===== src/rtl/uart_pkg.sv =====
// Shared types and constants for the UART transmit path.
package uart_pkg;

  typedef enum logic [2:0] {
    TX_IDLE,
    TX_START,
    TX_DATA,
    TX_PARITY,
    TX_STOP
  } uart_tx_state_t;

  localparam int unsigned PARITY_NONE = 0;
  localparam int unsigned PARITY_ODD  = 1;
  localparam int unsigned PARITY_EVEN = 2;

endpackage


===== src/rtl/uart_baud_tick.sv =====
// Restartable bit-time divider: bit_end marks the last system clock of each bit.
module uart_baud_tick #(
  parameter int unsigned CLK_DIV = 868
) (
  input  logic clock,
  input  logic reset,
  input  logic restart,
  output logic bit_end
);

  localparam int unsigned CntW = (CLK_DIV > 1) ? $clog2(CLK_DIV) : 1;
  localparam logic [CntW-1:0] CntLast = CntW'(CLK_DIV - 1);

  logic [CntW-1:0] cnt_q, cnt_d;

  always_comb begin
    cnt_d = cnt_q + CntW'(1);
    if (restart || (cnt_q == CntLast)) begin
      cnt_d = '0;
    end
  end

  always_ff @(posedge clock) begin
    if (reset) begin
      cnt_q <= '0;
    end else begin
      cnt_q <= cnt_d;
    end
  end

  assign bit_end = (cnt_q == CntLast);

endmodule


===== src/rtl/uart_tx_framed.sv =====
// Configurable UART transmitter: start, 5-9 data bits LSB first, optional parity, 1-2 stop bits.
module uart_tx_framed
  import uart_pkg::*;
#(
  parameter int unsigned CLK_DIV   = 868,
  parameter int unsigned DATA_BITS = 8,
  parameter int unsigned PARITY    = PARITY_NONE,
  parameter int unsigned STOP_BITS = 1
) (
  input  logic                 clock,
  input  logic                 reset,
  input  logic                 tx_valid,
  input  logic [DATA_BITS-1:0] tx_data,
  output logic                 tx_ready,
  output logic                 Tx,
  output logic                 tx_busy,
  output logic                 frame_done
);

  if (CLK_DIV < 2) begin : g_bad_clk_div
    $error("uart_tx_framed: CLK_DIV must be >= 2");
  end
  if ((DATA_BITS < 5) || (DATA_BITS > 9)) begin : g_bad_data_bits
    $error("uart_tx_framed: DATA_BITS must be 5..9");
  end
  if (PARITY > PARITY_EVEN) begin : g_bad_parity
    $error("uart_tx_framed: PARITY must be 0, 1 or 2");
  end
  if ((STOP_BITS < 1) || (STOP_BITS > 2)) begin : g_bad_stop_bits
    $error("uart_tx_framed: STOP_BITS must be 1 or 2");
  end

  localparam int unsigned IdxW = $clog2(DATA_BITS + 1);
  localparam logic [IdxW-1:0] IdxLast = IdxW'(DATA_BITS - 1);
  localparam logic StopLast = 1'(STOP_BITS - 1);
  localparam bit HasParity = (PARITY != PARITY_NONE);

  uart_tx_state_t       state_q, state_d;
  logic [DATA_BITS-1:0] shift_q, shift_d;
  logic [IdxW-1:0]      bit_idx_q, bit_idx_d;
  logic                 stop_idx_q, stop_idx_d;
  logic                 par_q, par_d;
  logic                 tx_q, tx_d;
  logic                 done_q, done_d;
  logic                 accept;
  logic                 bit_end;

  assign tx_ready = (state_q == TX_IDLE) && !reset;
  assign accept   = tx_valid && tx_ready;

  uart_baud_tick #(
    .CLK_DIV(CLK_DIV)
  ) u_baud_tick (
    .clock  (clock),
    .reset  (reset),
    .restart(accept),
    .bit_end(bit_end)
  );

  always_ff @(posedge clock) begin
    if (reset) begin
      state_q    <= TX_IDLE;
      shift_q    <= '0;
      bit_idx_q  <= '0;
      stop_idx_q <= 1'b0;
      par_q      <= 1'b0;
      tx_q       <= 1'b1;
      done_q     <= 1'b0;
    end else begin
      state_q    <= state_d;
      shift_q    <= shift_d;
      bit_idx_q  <= bit_idx_d;
      stop_idx_q <= stop_idx_d;
      par_q      <= par_d;
      tx_q       <= tx_d;
      done_q     <= done_d;
    end
  end

  always_comb begin
    state_d    = state_q;
    shift_d    = shift_q;
    bit_idx_d  = bit_idx_q;
    stop_idx_d = stop_idx_q;
    par_d      = par_q;
    unique case (state_q)
      TX_IDLE: begin
        if (accept) begin
          state_d    = TX_START;
          shift_d    = tx_data;
          bit_idx_d  = '0;
          stop_idx_d = 1'b0;
          // Odd parity inverts the data XOR so the total count of ones comes out odd.
          par_d      = (PARITY == PARITY_ODD) ? ~(^tx_data) : ^tx_data;
        end
      end
      TX_START: begin
        if (bit_end) state_d = TX_DATA;
      end
      TX_DATA: begin
        if (bit_end) begin
          shift_d = shift_q >> 1;
          if (bit_idx_q == IdxLast) begin
            bit_idx_d = '0;
            state_d   = HasParity ? TX_PARITY : TX_STOP;
          end else begin
            bit_idx_d = bit_idx_q + IdxW'(1);
          end
        end
      end
      TX_PARITY: begin
        if (bit_end) state_d = TX_STOP;
      end
      TX_STOP: begin
        if (bit_end) begin
          if (stop_idx_q == StopLast) begin
            state_d    = TX_IDLE;
            stop_idx_d = 1'b0;
          end else begin
            stop_idx_d = 1'b1;
          end
        end
      end
      default: state_d = TX_IDLE;
    endcase
  end

  // Line level is registered, so it is derived from the state being entered.
  always_comb begin
    tx_d = 1'b1;
    case (state_d)
      TX_START:  tx_d = 1'b0;
      TX_DATA:   tx_d = shift_d[0];
      TX_PARITY: tx_d = par_d;
      default:   tx_d = 1'b1;
    endcase
    done_d = (state_q == TX_STOP) && (state_d == TX_IDLE);
  end

  assign Tx         = tx_q;
  assign tx_busy    = (state_q != TX_IDLE);
  assign frame_done = done_q;

endmodule

===== config.mk =====
export PLATFORM = asap7
export DESIGN_NAME = uart_tx_framed
export DESIGN_NICKNAME = d
export VERILOG_FILES = /design/src/rtl/uart_pkg.sv /design/src/rtl/uart_baud_tick.sv /design/src/rtl/uart_tx_framed.sv
export SDC_FILE = /design/constraint.sdc
export NUM_CORES = 1
export LEC_CHECK = 0
export ABC_AREA = 1
export BUFFER_PORTS_ARGS = -buffer_cell BUFx2_ASAP7_75t_R
export CORE_UTILIZATION = 33
export CORNER = BC
export CTS_CLUSTER_SIZE = 24
export DETAILED_ROUTE_END_ITERATION = 16
export GPL_ROUTABILITY_DRIVEN = 0
export PLACE_DENSITY_LB_ADDON = 0.12
export SYNTH_ARGS = -nofsm -noshare
export SYNTH_HDL_FRONTEND = slang
export SYNTH_SLANG_ARGS = --single-unit

===== constraint.sdc =====
# times in ps, capacitances in fF
create_clock -name clock -period 285 [get_ports clock]
set_clock_uncertainty 15 [all_clocks]
set_input_delay 28.5 -clock clock [delete_from_list [all_inputs] [get_ports clock]]
set_output_delay 28.5 -clock clock [all_outputs]
set_load 2 [all_outputs]

==> results.md <==
- Wire per inst: 1.346 um
- H-tree depth: 1
- Die W: between 10 and 15 um
- Ant. Diodes: 0
- Detailed Route Iter0 Violations: 38
- Total power: between 200 and 300 uW
- Vias in the first global route: about 1600
- Crit path time final: 222.9 ps
- Yosys reg bits: 28
- Clk slew on worst S/H paths: 37 ps
- Area of the multi-input gates: between 15 and 20 um^2
- Critical path class: reg2reg
- FF/Latch Area: ~8.2 um^2
- Final nets: ~250
- Synth Flop Type: DFFHQNx1
- Most frequent cells in the layout: BUFx2 (36), DFFHQNx1 (28), INVx1 (28), NAND2x1 (25), NOR2x1 (23)
- Starting Density: 0.3391
- Crit-path max FO: 10
- Worst-Skew Late Latency: around 39 ps
- P_leak: about 19 nW
- Sequential area share after synthesis: 0.3166
- Final slew viol count: 0
- Drt total wl: around 410 um
- Post-synthesis cell area: 25.79 um^2
- Max Root-Sink Buffers: 2
- CTS sink cnt: 28
- Slew HR: 0.8128
- Tightest Hold Check Type: in2reg
- Routed vias: approximately 1700
- Largest net degree at the start of global routing: 16
- Mapped Cells: about 210
- Number of remaining DRC errors: 0
- Fill count: ~400
- Setup slack, reg-to-reg: around 62 ps
- Max Cap Violations: 0
- Setup violators final: 0
- Outcome: complete, no violations
- Avg Inst Size Synth: between 0.1 and 0.15 um^2
- Syn-to-layout area delta: 17.02%
- Post-CTS Hold Buffers: 18
- RSZ-0062 raised after global routing: no
- Setup TNS: 0 ps
- Total gr overflow: 0
- Clock root cell: BUFx2
- Die area: about 120 um^2
- Row Count: 32
- Crit share post-route: 0.7822
- Ys Warns: 1
- WP data arrival: between 200 and 250 ps
- Non-Filler Instances: between 300 and 400
- Global-route wire length before repair: approximately 730 um
- Floorplan core area: around 76 um^2
- CP required: between 300 and 400 ps
- Dpl cells: between 200 and 300
- Detail Route Antenna Nets: 0
- Most common cell after layout, fill and taps aside: BUFx2
- # resized after CTS: 0
- Max frequency: ~4500 MHz
- Post-synth net total: between 200 and 250
- Pwr dens: around 9400 nW/um^2
- Setup Fix Bufs, Post-CTS: 0
- Async set-or-reset flop fraction in the synthesized netlist: 0
- Die height: ~11 um
- CTS tree: done
- Worst Setup Start Kind: flop
- PortBufs: 14
- Layout cell share with drive strength beyond 1: 0.3430
- CP endpoint kind: flop
- VDD IR-drop max: ~2.2 mV
- Synth cell types: 28
- Drt via density: 5.418
- Final hold violations: 0
- # IOs: 15
- 1st-pass router iterations: 3
- TritonCTS buffer count: 3
- Hpwl dp: approximately 320 um
- GRT Resource Usage Total: 0.04697
- Worst slew pin tran: ~60 ps
[through the flow]
step / hold WS, ps / cell area (um^2) / setup slack (ps) / utilization
6_report: 3.408 / 30.18 / 62.06 / 0.3969
3_3_place_gp: 22.70 / 28.46 / 55.17 / 0.3742
4_1_cts: 0.3495 / 30.11 / 63.00 / 0.3959
3_5_place_dp: 22.50 / 28.46 / 55.77 / 0.3742
5_1_grt: 3.120 / 30.18 / 50.46 / 0.3969
2_1_floorplan: 15.88 / 25.79 / 76.57 / -
[cells in the mapped netlist (5+ instances only)]
library cell,number,area (um^2)
AND2x2,7,0.6124
AND3x1,8,0.6998
AO21x1,9,0.7873
AOI21x1,14,1.633
DFFHQNx1,28,8.165
INVx1,28,1.225
INVx2,5,0.2916
NAND2x1,25,2.187
NAND2x2,6,0.8748
NAND3x1,7,1.123
NOR2x1,23,2.012
NOR2x2,6,0.8748
OAI21x1,8,0.9331
XOR2x2,9,1.443
[routing by layer]
layer,global-route usage,up-vias,wire length [um]
M7,0,-,0
M6,0,0,0
M5,0.01528,0,10
M4,0.01237,12,15
M3,0.08925,38,197
M2,0.1120,889,188
M1,-,719,-
[cells by family (layout without fill, tap and decap cells)]
kind of cell              after synthesis  count (layout)  share of synthesized area
AOI/OAI and AO/OA                      39              39                     0.1673
xor gates and xnor gates               11              11                    0.06840
buffers and inverters                  39              74                    0.07971
DFF                                    28              28                     0.3166
and+or+nand+nor                        90              90                     0.3680
[critical path: stages (launching register included)]
cell	delay, ps
DFFHQNx1	55
NAND2x2	21
NOR2x2	22
INVx2	24
NAND2x2	11
NAND2x2	23
INVx3	8
AO21x2	21
NOR2x1	8
[final timing paths]
kind	from	endpoint	depth (start not counted)
max reg2reg	state_q[0]	bit_idx_q[3]	8
min	reset	shift_q[3]	3
max	state_q[0]	bit_idx_q[3]	8
min reg2reg	bit_idx_q[3]	bit_idx_q[3]	1
[sequential cells by signal (all words and copies together) (netlist names)]
name / cells
frame_done: 1
bit_idx_q: 4
state_q: 3
par_q: 1
shift_q: 8
Tx: 1
u_baud_tick.cnt_q: 10
[report_power, final]
group	internal [mW]	switching (mW)
Sequential	0.153	0.00293
Clock	0.0230	0.0470
Combinational	0.0286	0.0293
[final cells by class]
class / instances / area share
multi-input cells: 140 / 0.5159
clock buffers: 4 / 0.01111
inverters: 35 / 0.05507
well taps: 64 / 0.06184
flip-flops and latches: 28 / 0.2705
repair buffers: 35 / 0.08551
Note: power is estimated with default switching activity, not from simulation.
